$ cat src/rtl/rf_alu_sequencer.sv
// Command FIFO plus READ/EXEC/WB sequencer driving the register-file/ALU datapath
// controls; one queued command is issued every three cycles.
module rf_alu_sequencer #(
  parameter int unsigned DEPTH = 4,
  parameter int unsigned AW    = 5,
  parameter int unsigned OPW   = 4
) (
  input  logic                   clk,
  input  logic                   rst,
  input  logic                   cmd_valid,
  output logic                   cmd_ready,
  input  logic [OPW-1:0]         cmd_op,
  input  logic [AW-1:0]          cmd_ra,
  input  logic [AW-1:0]          cmd_rb,
  input  logic [AW-1:0]          cmd_rw,
  input  logic                   cmd_we,
  output logic [AW-1:0]          rf_r_addr_a,
  output logic [AW-1:0]          rf_r_addr_b,
  output logic                   rr_en,
  output logic [OPW-1:0]         alu_op,
  output logic                   f_en,
  output logic [AW-1:0]          rf_w_addr,
  output logic                   rf_we,
  output logic                   busy,
  output logic                   done,
  output logic [$clog2(DEPTH):0] level
);

  localparam int unsigned PW = $clog2(DEPTH);
  localparam int unsigned LW = PW + 1;
  localparam int unsigned EW = OPW + 3 * AW + 1;

  typedef enum logic [1:0] {S_IDLE, S_READ, S_EXEC, S_WB} state_e;

  state_e          state_q, state_d;
  logic [EW-1:0]   mem_q [DEPTH];
  logic [PW-1:0]   wr_ptr_q, wr_ptr_d, rd_ptr_q, rd_ptr_d;
  logic [LW-1:0]   level_q, level_d;
  logic            ready_q, busy_q;
  logic            rr_en_q, f_en_q, rf_we_q, done_q;
  logic [OPW-1:0]  op_q;
  logic [AW-1:0]   ra_q, rb_q, rw_q;
  logic            we_q;
  logic            push, pop;
  logic [EW-1:0]   head;

  assign push = cmd_valid && ready_q;
  assign head = mem_q[rd_ptr_q];

  // Next state, pop decision and FIFO bookkeeping
  always_comb begin
    state_d = state_q;
    pop     = 1'b0;
    unique case (state_q)
      S_IDLE: begin
        if (level_q != '0) begin
          pop     = 1'b1;
          state_d = S_READ;
        end
      end
      S_READ: state_d = S_EXEC;
      S_EXEC: state_d = S_WB;
      S_WB: begin
        if (level_q != '0) begin
          pop     = 1'b1;
          state_d = S_READ;
        end else begin
          state_d = S_IDLE;
        end
      end
      default: state_d = S_IDLE;
    endcase
    wr_ptr_d = wr_ptr_q + PW'(push);
    rd_ptr_d = rd_ptr_q + PW'(pop);
    level_d  = level_q + LW'(push) - LW'(pop);
  end

  // Storage needs no reset: occupancy is tracked by level_q alone
  always_ff @(posedge clk) begin
    if (push) mem_q[wr_ptr_q] <= {cmd_op, cmd_ra, cmd_rb, cmd_rw, cmd_we};
  end

  // Strobes and status are registered from the next-state values
  always_ff @(posedge clk or posedge rst) begin
    if (rst) begin
      state_q  <= S_IDLE;
      wr_ptr_q <= '0;
      rd_ptr_q <= '0;
      level_q  <= '0;
      ready_q  <= 1'b1;
      busy_q   <= 1'b0;
      rr_en_q  <= 1'b0;
      f_en_q   <= 1'b0;
      rf_we_q  <= 1'b0;
      done_q   <= 1'b0;
      op_q     <= '0;
      ra_q     <= '0;
      rb_q     <= '0;
      rw_q     <= '0;
      we_q     <= 1'b0;
    end else begin
      state_q  <= state_d;
      wr_ptr_q <= wr_ptr_d;
      rd_ptr_q <= rd_ptr_d;
      level_q  <= level_d;
      ready_q  <= (level_d != LW'(DEPTH));
      busy_q   <= (state_d != S_IDLE) || (level_d != '0);
      rr_en_q  <= (state_d == S_READ);
      f_en_q   <= (state_d == S_EXEC);
      rf_we_q  <= (state_d == S_WB) && we_q;
      done_q   <= (state_d == S_WB);
      if (pop) {op_q, ra_q, rb_q, rw_q, we_q} <= head;
    end
  end

  assign cmd_ready   = ready_q;
  assign busy        = busy_q;
  assign level       = level_q;
  assign rr_en       = rr_en_q;
  assign f_en        = f_en_q;
  assign rf_we       = rf_we_q;
  assign done        = done_q;
  assign alu_op      = op_q;
  assign rf_r_addr_a = ra_q;
  assign rf_r_addr_b = rb_q;
  assign rf_w_addr   = rw_q;

endmodule

$ cat config.mk
export PLATFORM = ihp-sg13g2
export DESIGN_NAME = rf_alu_sequencer
export DESIGN_NICKNAME = d
export VERILOG_FILES = /design/src/rtl/rf_alu_sequencer.sv
export SDC_FILE = /design/constraint.sdc
export NUM_CORES = 1
export LEC_CHECK = 0
export BUFFER_PORTS_ARGS = -buffer_cell sg13g2_buf_2
export CAP_MARGIN = 25
export CORE_MARGIN = 20
export CORE_UTILIZATION = 40
export DETAILED_ROUTE_END_ITERATION = 16
export GPL_ROUTABILITY_DRIVEN = 0
export HOLD_SLACK_MARGIN = 0.15
export PLACE_DENSITY_LB_ADDON = 0.1
export RECOVER_POWER = 25
export SLEW_MARGIN = 20
export SYNTH_ARGS = -nofsm -noshare
export SYNTH_HDL_FRONTEND = slang
export SYNTH_SLANG_ARGS = --single-unit
export TNS_END_PERCENT = 30
$ cat constraint.sdc
create_clock -name clk -period 1.05 [get_ports clk]
set_input_delay 0.0525 -clock clk [delete_from_list [all_inputs] [get_ports clk]]
set_output_delay 0.0525 -clock clk [all_outputs]
set_load 0.02 [all_outputs]
==> results.py, run 1 <==
metrics = {
    "run_status": {
        "status": "finished, violations left",
        "violations": "max-fanout violations",
    },
    "worst_setup_path": {
        "critPathLaunch": "state_q[1]$_DFF_PP0_",
        "r2r_slack_ns": 0.05,
        "endpoint_kind": "register",
        "r2r-start": "state_q[1]$_DFF_PP0_",
        "r2r_cells": 5,
        "critPathCapture": "level[2]$_DFF_PP0_",
        "cp_slowest_cell": "dfrbpq_1",
        "worstPathRequired_ns": 1.29,
        "cp.arrival_ns": 1.24,
        "critPathLaunchType": "register",
        "critPathMaxFanout": 5,
        "max_stage_delay_ns": 0.22,
        "worstPathCellList": "xor2_1 -> buf_2 -> and2_1 -> and4_1 -> nor3_1",
        "r2r_end": "level[2]$_DFF_PP0_",
        "crit_type": "register to register",
    },
    "sta": {
        "fin_skew_ns": 0.008088,
        "hold_ws_ns": 0.2716,
        "tightest_slew_ns": 0.2132,
        "drv_fanout": 1,
        "finalWorstSetupSlack_ns": 0.05372,
        "final.min_clock_period_ns": 0.9963,
        "max_freq_ghz": 1.004,
        "slew_violations": 0,
        "finalSetupViolations": 0,
        "relSlewSlack": 0.9150,
        "fin_crit_sh": 0.9488,
        "rsz0062_at_grt": "yes",
        "hold_viol": 0,
    },
    "clocking": {
        "tritoncts": "built",
        "clkTransAtPathRegs_ns": 0.02,
        "insertion_delay_ns": 0.37,
        "clk_path_buf_depth": 3,
        "postCtsSetupBuffers": 0,
        "cts_root_buf": "buf_8",
        "cts_max_level": 5,
        "clock-sinks": 115,
        "numCtsBuffers": 49,
    },
    "synth": {
        "yosysMostFrequentCell": "dfrbpq_1",
        "synthCells": 297,
        "synth-seq-cells": 115,
        "synth_top_area_frac": 0.6328,
        "synth_commonest_cells": "dfrbpq_1 (115), mux2_1 (97), mux4_1 (20), buf_2 (6), buf_8 (6)",
        "synth_cell_types": 27,
        "synth_area_leaders": "dfrbpq_1 (63%), mux2_1 (20%), mux4_1 (8.6%)",
        "avgSynthCellArea_sq_um": 29.98,
        "ys_warn_count": 1,
        "seq_area_frac_synth": 0.6328,
        "synthFlopType": "dfrbpq_1",
        "syn_area_sq_mm": 0.008903,
        "yosysTopAreaCell": "dfrbpq_1",
    },
    "detailed_routing": {
        "wl_mm": 14.64,
        "wl_metal4_um": 69,
        "first_pass_iters": 4,
        "vias": 2854,
        "wl_metal2_mm": 8.358,
        "route.metal3.wl_mm": 6.209,
        "routedWlPerCell_um": 27.46,
        "top_layer": "Metal4",
        "drc_errors": 0,
        "final_antenna_net_count": 0,
        "drtIter0Drc": 95,
        "drt-vias-per-instance": 5.355,
    },
    "die": {
        "initial_core_util": 0.4166,
        "core-area_sq_mm": 0.02137,
        "io_pins": 51,
        "die_h_um": 189.2,
        "fp.dieArea_sq_mm": 0.03579,
        "tap_cells": 0,
        "die_w_um": 189.2,
        "rows": 38,
    },
    "global_route": {
        "track_usage": 0.05771,
        "grt_pass1_wl_mm": 22.93,
        "grt_overflow_total": 0,
        "grt_pass1_vias": 3285,
        "grt_max_degree": 17,
        "antenna_found_initial": 0,
    },
    "layout": {
        "multi_input_area_sq_mm": 0.003016,
        "postLayoutCellArea_sq_mm": 0.01207,
        "drive_gt1_frac": 0.2439,
        "num-nets-final": 545,
        "ff_latch_area_sq_mm": 0.005634,
        "fillers": 1050,
        "area_growth_pct": 35.56,
        "antenna_cells": 0,
    },
    "place": {
        "post-place-ws_ns": 0.03225,
        "io_buffers": 50,
        "placed_area_sq_mm": 0.01013,
        "dp_hpwl_mm": 10.43,
    },
    "pwr": {
        "p_per_area_mw_per_mm2": 1800,
        "peakVddDrop_uv": 22930,
        "leakage_nw": 693.0,
        "report.power.total_w": 0.02172,
    },
    "run": {
        "cap_violations": 0,
    },
    "min_path": {
        "hp-class": "input pin to register",
    },
}
==> logic make-up after synthesis <==
logic type,share of synthesized area
muxes,0.2900
DFF,0.6328
xor gates and xnor gates,0.01141
buffers and inverters,0.02772
AOI/OAI and AO/OA,0.008551
other,0.0008152
and+or+nand+nor,0.02873
==> stage by stage <==
stage	setup TNS (ns)	util	cells
detailed placement	0	0.4740	449
CTS	0	0.5645	533
global placement	0	0.4740	449
floorplan	0	-	376
finish	0	0.5647	533
global route	-0.01228	0.5647	533
==> metal layers <==
layer   global-route usage  vias to the layer above
Metal1                   -                     1587
Metal2              0.1487                     1250
Metal3             0.08904                       17
Metal4                   0                        0
Metal5                   0                        -
==> worst min path at each step <==
| stage | from | endpoint | slack (ns) | cells after the start |
|---|---|---|---|---|
| finish | cmd_rw[4] | mem_q[2][5]$_DFFE_PP_ | 0.27 | 3 |
| CTS | cmd_op[2] | mem_q[2][18]$_DFFE_PP_ | 0.25 | 3 |
| global placement | cmd_rw[4] | mem_q[2][5]$_DFFE_PP_ | 0.27 | 2 |
| floorplan | cmd_we | mem_q[3][0]$_DFFE_PP_ | 0.18 | 1 |
| detailed placement | cmd_rb[0] | mem_q[2][6]$_DFFE_PP_ | 0.28 | 2 |
| global route | cmd_rw[4] | mem_q[2][5]$_DFFE_PP_ | 0.25 | 3 |
==> sequential cells by signal, summed over array words and instances, names as in the netlist <==
register / cells
rf_r_addr_a: 5
rd_ptr_q: 2
done: 1
rf_r_addr_b: 5
wr_ptr_q: 2
state_q: 2
level: 3
rf_w_addr: 5
alu_op: 4
we_q: 1
busy: 1
cmd_ready: 1
rf_we: 1
f_en: 1
mem_q: 80
rr_en: 1
==> repair_timing <==
| action | in CTS | in global routing |
|---|---|---|
| setup endpoints to repair | 0 | 22 |
| gates resized for setup | 0 | 5 |
| hold buffers | 22 | 0 |
| endpoints found under the hold margin | 87 | 0 |
==> report_power, final <==
group | switching, W | internal [W]
Sequential | 0.000735 | 0.00909
Combinational | 0.00208 | 0.00353
Clock | 0.00174 | 0.00454
==> layout make-up <==
class | instances | share of cell area
clock inverters | 13 | 0.005863
tie cells | 80 | 0.04811
multi-input cells | 162 | 0.2498
repair buffers | 110 | 0.1030
clock buffers | 49 | 0.1246
flip-flops and latches | 115 | 0.4668
inverters | 4 | 0.001804
==> cell usage in the layout, fill, tap and decap left out, types with 2 or more instances in the layout <==
cell | synthesis | final
a22oi_1 | 2 | 2
mux2_2 | 3 | 3
xnor2_1 | 5 | 5
buf_16 | 0 | 16
nor3_1 | 4 | 4
dfrbpq_1 | 115 | 115
a21oi_1 | 4 | 4
inv_1 | 4 | 17
xor2_1 | 2 | 2
nand2_1 | 5 | 5
tiehi | 1 | 80
nor2_2 | 3 | 3
buf_8 | 6 | 38
buf_2 | 6 | 62
mux2_1 | 97 | 97
buf_1 | 2 | 14
and2_1 | 2 | 2
nor2b_1 | 5 | 5
o21ai_1 | 2 | 2
nand2b_1 | 2 | 2
mux4_1 | 20 | 20
dlygate4sd3_1 | 0 | 22
buf_4 | 1 | 7
==> worst max-delay path: cells and delay by family (launching register included) <==
family / cells / cell delay, ns
xor+xnor: 1 / 0.16
simple gates: 3 / 0.36
buf+inv: 1 / 0.13
flops: 1 / 0.22
(Power assumes the default switching activity.)
==> inputs of run 2 (changes only) <==
- CORE_ASPECT_RATIO: unset -> 0.5
- CORE_MARGIN: 20 -> 18
==> run 2 against run 1 <==
  * The flow still finishes with violations (max-fanout violations)
  * Maximum frequency grew 0.91%
  * Global-route usage rose by 0.39 points
  * Sequential power is 0.4% higher
  * First-iteration DRC count fell by 17%
  * Clock skew increased by 0.0044 ns
  * Critical endpoint is now mem_q[2][19]$_DFFE_PP_
==> results.py, run 2 (same netlist as run 1, synthesis figures left out) <==
metrics = {
    "detailed_routing": {
        "wl_metal4_um": 110,
        "final_antenna_net_count": 0,
        "drc_errors": 0,
        "route.metal3.wl_mm": 7.229,
        "routedWlPerCell_um": 28.43,
        "drtIter0Drc": 79,
        "drt-vias-per-instance": 5.410,
        "wl_metal2_mm": 8.041,
        "vias": 2927,
        "wl_mm": 15.38,
        "first_pass_iters": 4,
    },
    "min_path": {
        "hp-class": "input pin to register",
        "min_delay_worst_endpoint": "mem_q[3][11]$_DFFE_PP_",
        "hold_start": "cmd_ra[0]",
        "hold_path_depth": 3,
    },
    "run_status": {
        "violations": "max-fanout violations",
        "status": "finished, violations left",
    },
    "die": {
        "fp.dieArea_sq_mm": 0.03495,
        "tap_cells": 0,
        "die_w_um": 247.0,
        "core-area_sq_mm": 0.02151,
        "rows": 27,
        "io_pins": 51,
        "die_h_um": 141.5,
        "initial_core_util": 0.4140,
    },
    "layout": {
        "stdcell_count": 541,
        "num-nets-final": 553,
        "ff_latch_area_sq_mm": 0.005634,
        "fillers": 1054,
        "final_common_cell": "dfrbpq_1",
        "antenna_cells": 0,
        "area_growth_pct": 36.68,
        "post-route-util": 0.5658,
        "final_cell_mix": "dfrbpq_1 (115), mux2_1 (97), tiehi (80)",
        "largest_reg_flops": 80,
        "regMostFlops": "mem_q",
        "drive_gt1_frac": 0.2311,
        "multi_input_area_sq_mm": 0.003032,
    },
    "clocking": {
        "insertion_delay_ns": 0.37,
        "clock-sinks": 115,
        "cts_max_level": 5,
        "clkTransAtPathRegs_ns": 0.02,
        "numCtsBuffers": 49,
        "clk_path_buf_depth": 3,
        "tritoncts": "built",
        "cts_root_buf": "buf_8",
    },
    "place": {
        "post-place-ws_ns": -0.01467,
        "dp_hpwl_mm": 10.97,
        "io_buffers": 50,
        "dp.cells": 454,
    },
    "global_route": {
        "track_usage": 0.06161,
        "grt_overflow_total": 0,
        "antenna_found_initial": 0,
        "grt_pass1_vias": 3336,
        "grt_pass1_wl_mm": 24.06,
        "grt_max_degree": 17,
    },
    "worst_setup_path": {
        "crit_buf_inv": 2,
        "critPathLaunchType": "register",
        "worstPathCellList": "nand2b_1 -> nor3_1 -> buf_4 -> buf_8 -> mux2_1",
        "crit_type": "register to register",
        "cp.arrival_ns": 1.22,
        "endpoint_kind": "register",
        "r2r_slack_ns": 0.06,
        "cp_top_family": "simple AND/OR/NAND/NOR gates",
        "r2r-start": "cmd_ready$_DFF_PP1_",
        "r2r_end": "mem_q[2][19]$_DFFE_PP_",
        "worstPathRequired_ns": 1.29,
        "cp_slowest_cell": "dfrbpq_1",
        "critPathMaxFanout": 6,
        "r2r_cells": 5,
        "max_stage_delay_ns": 0.19,
    },
    "sta": {
        "drv_fanout": 1,
        "max_freq_ghz": 1.013,
        "hold_viol": 0,
        "relSlewSlack": 0.8970,
        "rsz0062_at_grt": "yes",
        "finalWorstSetupSlack_ns": 0.06269,
        "final.min_clock_period_ns": 0.9873,
        "fin_tns_setup_ns": 0,
        "tightest_slew_ns": 0.2582,
        "fin_crit_sh": 0.9403,
        "fin_skew_ns": 0.01248,
        "slew_violations": 0,
        "finalSetupViolations": 0,
    },
    "pwr": {
        "p_per_area_mw_per_mm2": 1816,
        "peakVddDrop_uv": 23060,
        "leakage_nw": 696.0,
    },
    "run": {
        "cap_violations": 0,
    },
}
-- run 2: cell count changes in the layout (fill, tap and decap cells not counted), sizes merged --
cell / delta
buf: +8
-- run 2: how the worst max path moves through the flow --
stage / cells past startpoint / end / from / slack [ns]
final: 5 / mem_q[2][19]$_DFFE_PP_ / cmd_ready$_DFF_PP1_ / 0.06
after floorplan: 4 / rf_r_addr_b[3]$_DFFE_PP0P_ / level[1]$_DFF_PP0_ / 0.09
after global routing: 5 / cmd_ready$_DFF_PP1_ / state_q[0]$_DFF_PP0_ / -0.007
after CTS: 5 / cmd_ready$_DFF_PP1_ / state_q[0]$_DFF_PP0_ / 0.03
after detailed placement: 5 / mem_q[0][12]$_DFFE_PP_ / cmd_ready$_DFF_PP1_ / -0.01
after global placement: 5 / mem_q[2][18]$_DFFE_PP_ / wr_ptr_q[1]$_DFF_PP0_ / 0.05
-- run 2: through the flow --
| step | hold WS, ns | instance area, sq um | total power [W] |
|---|---|---|---|
| 6_report | 0.2662 | 12170 | 0.02209 |
| 2_1_floorplan | 0.1816 | 9477 | 0.01406 |
| 5_1_grt | 0.2269 | 12170 | 0.02308 |
| 3_3_place_gp | 0.2667 | 10200 | 0.01560 |
| 3_5_place_dp | 0.2679 | 10200 | 0.01579 |
| 4_1_cts | 0.2442 | 12140 | 0.02221 |
-- run 2: layout make-up --
type	count	share of cell area
clock buffers	49	0.1236
clock inverters	13	0.005815
inverters	4	0.001789
multi-input cells	162	0.2491
flip-flops and latches	115	0.4629
tie cells	80	0.04771
repair buffers	118	0.1090
-- run 2: where the power goes --
group	internal [W]	total, W	switching [W]
sequential	0.00909	0.00986	0.000778
clock	0.00454	0.00631	0.00177
combinational	0.00368	0.00592	0.00224
-- run 2: per-layer routing --
layer / GRT usage / part of all wire
Metal3: 0.1043 / 0.47
Metal5: 0 / 0
Metal2: 0.1466 / 0.52
Metal4: 0.0009056 / 0.0072
-- run 2: what timing repair did --
item | CTS | global route
endpoints found under the hold margin | 85 | 0
resized for setup | 1 | 7
endpoints found under the setup margin | 2 | 32
pin swaps | 0 | 2
cloned | 0 | 0
setup buffers | 0 | 3
hold buffers | 22 | 0
-- run 2: tightest hold or removal path: stages --
cell and delay (ns):
dlygate4sd3_1 0.35, buf_2 0.09, mux2_1 0.09
==> inputs of run 3 (changes only) <==
- clock period: 1.05 -> 0.8 ns (I/O delays scaled with it)
==> run 3 against run 2 <==
  * The flow finishes with violations (max-fanout violations, negative setup slack)
  * Global-route usage increased by 0.18 points
  * First-iteration DRC count increased by 49%
  * Count of clock-buffer cells in the layout unchanged
  * Sequential share of layout area decreased by 2.1 points
  * Utilization increased by 2.8 points
  * Die area unchanged
  * Cell count increased by 2.8%
  * Wire length increased by 2.7%
  * Setup slack got worse by 0.21 ns
  * Combinational power increased by 57%
  * Via count increased by 3.3%
  * Clock skew decreased by 0.0076 ns
  * Critical path type unchanged
  * Highest routed layer unchanged
==> results.py, run 3 (same netlist as run 1, synthesis figures left out) <==
metrics = {
    "run_status": {
        "status": "finished, violations left",
        "violations": "max-fanout violations, negative setup slack",
    },
    "pwr": {
        "peakVddDrop_uv": 20380,
        "seq_power_share": 0.425,
        "swShare": 0.2133,
        "leakage_nw": 676.8,
        "p_int_w": 0.02399,
        "pwr-share-comb": 0.305,
        "report.power.total_w": 0.03049,
        "clockPowerShare": 0.270,
        "p_per_area_mw_per_mm2": 2387,
        "switchingPower_w": 0.006502,
    },
    "detailed_routing": {
        "vias": 3023,
        "drtIter0Drc": 118,
        "wl_mm": 15.79,
        "routedWlPerCell_um": 28.40,
        "drt-vias-per-instance": 5.437,
        "drc_errors": 0,
        "wl_metal4_um": 168,
        "final_antenna_net_count": 0,
        "wl_metal2_mm": 8.522,
        "route.metal3.wl_mm": 7.101,
        "first_pass_iters": 4,
    },
    "worst_setup_path": {
        "worst-path-stages": 5,
        "endpoint_kind": "register",
        "cp_slowest_cell": "dfrbpq_2",
        "r2r_cells": 5,
        "r2r_slack_ns": -0.14,
        "worstPathRequired_ns": 1.02,
        "max_stage_delay_ns": 0.18,
        "critPathMaxFanout": 5,
        "critPathLaunchType": "register",
        "worstPathCellList": "xor2_1 -> buf_2 -> and2_2 -> a22oi_1 -> o21ai_1",
        "cp_top_family": "compound AO/OA/AOI/OAI gates",
        "crit_buf_inv": 1,
        "cp.arrival_ns": 1.17,
        "crit_type": "register to register",
    },
    "sta": {
        "slew_violations": 0,
        "relSlewSlack": 0.9195,
        "fin_skew_ns": 0.004919,
        "fin_crit_sh": 1.180,
        "final.min_clock_period_ns": 0.9443,
        "max_freq_ghz": 1.059,
        "hold_viol": 0,
        "drv_fanout": 1,
        "tightest_slew_ns": 0.2018,
        "fin_tns_setup_ns": -9.281,
        "rsz0062_at_grt": "yes",
        "finalSetupViolations": 102,
        "finalWorstSetupSlack_ns": -0.1443,
    },
    "clocking": {
        "clkTransAtPathRegs_ns": 0.02,
        "numCtsBuffers": 49,
        "clk_path_buf_depth": 3,
        "clock-sinks": 115,
        "insertion_delay_ns": 0.36,
        "cts_max_level": 5,
        "cts_root_buf": "buf_8",
        "tritoncts": "built",
    },
    "die": {
        "fp.dieArea_sq_mm": 0.03495,
        "initial_core_util": 0.4140,
        "io_pins": 51,
        "die_w_um": 247.0,
        "tap_cells": 0,
        "die_h_um": 141.5,
        "core-area_sq_mm": 0.02151,
        "rows": 27,
    },
    "place": {
        "io_buffers": 50,
        "dp_hpwl_mm": 11.20,
        "post-place-ws_ns": -0.1796,
    },
    "min_path": {
        "hold_path_depth": 4,
        "hp-class": "input pin to register",
    },
    "global_route": {
        "antenna_found_initial": 0,
        "grt_pass1_wl_mm": 24.97,
        "grt_pass1_vias": 3545,
        "track_usage": 0.06337,
        "grt_overflow_total": 0,
        "grt_max_degree": 17,
    },
    "layout": {
        "antenna_cells": 0,
        "area_growth_pct": 43.47,
        "num-nets-final": 568,
        "regMostFlops": "mem_q",
        "final_cell_mix": "dfrbpq_1 (109), mux2_1 (97), tiehi (80)",
        "drive_gt1_frac": 0.2968,
        "largest_reg_flops": 80,
        "final_common_cell": "dfrbpq_1",
        "post-route-util": 0.5939,
    },
    "run": {
        "cap_violations": 0,
    },
}
==> run 3: cell count changes in the layout (fill, tap and decap cells not counted), moves of 6 or more <==
cell      before  now
dfrbpq_2       0    6
buf_8         42   53
dfrbpq_1     115  109
buf_1         31   19
buf_16        16   23
buf_2         52   63
==> run 3: power by group through the flow <==
stage / logic (W) / registers, W / clock network [W]
floorplan: 0.00562 / 0.0130 / 0
global placement: 0.00815 / 0.0129 / 0
detailed placement: 0.00832 / 0.0130 / 0
CTS: 0.00930 / 0.0130 / 0.00832
global route: 0.00998 / 0.0132 / 0.00865
finish: 0.00928 / 0.0130 / 0.00823
==> run 3: per-layer routing <==
metal   part of all wire  up-vias  global-route usage
Metal5                 0        -                   0
Metal4             0.011        0           0.0009056
Metal3              0.45       27              0.1049
Metal2              0.54     1369              0.1538
Metal1                 -     1627                   -
==> run 3: path summary, 6_finish.rpt <==
path | startpoint | to
max in group asynchronous | rst | rf_w_addr[0]$_DFFE_PP0P_
hold reg to reg | we_q$_DFFE_PP0P_ | rf_we$_DFF_PP0_
setup / recovery | state_q[1]$_DFF_PP0_ | cmd_ready$_DFF_PP1_
setup reg to reg | state_q[1]$_DFF_PP0_ | cmd_ready$_DFF_PP1_
min in group asynchronous | rst | rf_r_addr_a[0]$_DFFE_PP0P_
hold / removal | cmd_valid | wr_ptr_q[0]$_DFF_PP0_
==> run 3: layout make-up <==
cell class / count / area, sq um
tie: 80 / 580.6
multi-input combinational: 162 / 3066
timing repair buffer: 133 / 1885
fill: 1014 / 8733
inverter: 4 / 21.77
clock inverter: 13 / 70.76
clock buffer: 49 / 1504
sequential: 115 / 5645
==> run 3: per-stage QoR <==
| step | area (sq um) | hold slack [ns] | cells |
|---|---|---|---|
| after floorplan | 9596 | 0.1691 | 376 |
| after global placement | 10540 | 0.2541 | 465 |
| after detailed placement | 10540 | 0.2591 | 465 |
| after CTS | 12720 | -0.1036 | 554 |
| after global routing | 12770 | 0.01538 | 556 |
| final | 12770 | 0.006941 | 556 |
==> run 3: timing repair <==
item / 4_1_cts / 5_1_grt
hold buffers: 20 / 1
pin swaps: 3 / 3
endpoints found under the hold margin: 102 / 7
cloned: 0 / 0
gates resized for setup: 28 / 6
setup buffers: 7 / 1
endpoints found under the setup margin: 111 / 111
==> run 3: worst reg2reg max path, delay by kind of cell, from the launching register on <==
| kind | cells | stage delay [ns] |
|---|---|---|
| compound gates | 2 | 0.19 |
| xor+xnor | 1 | 0.15 |
| buf+inv | 1 | 0.14 |
| flops | 1 | 0.18 |
| simple gates | 1 | 0.14 |
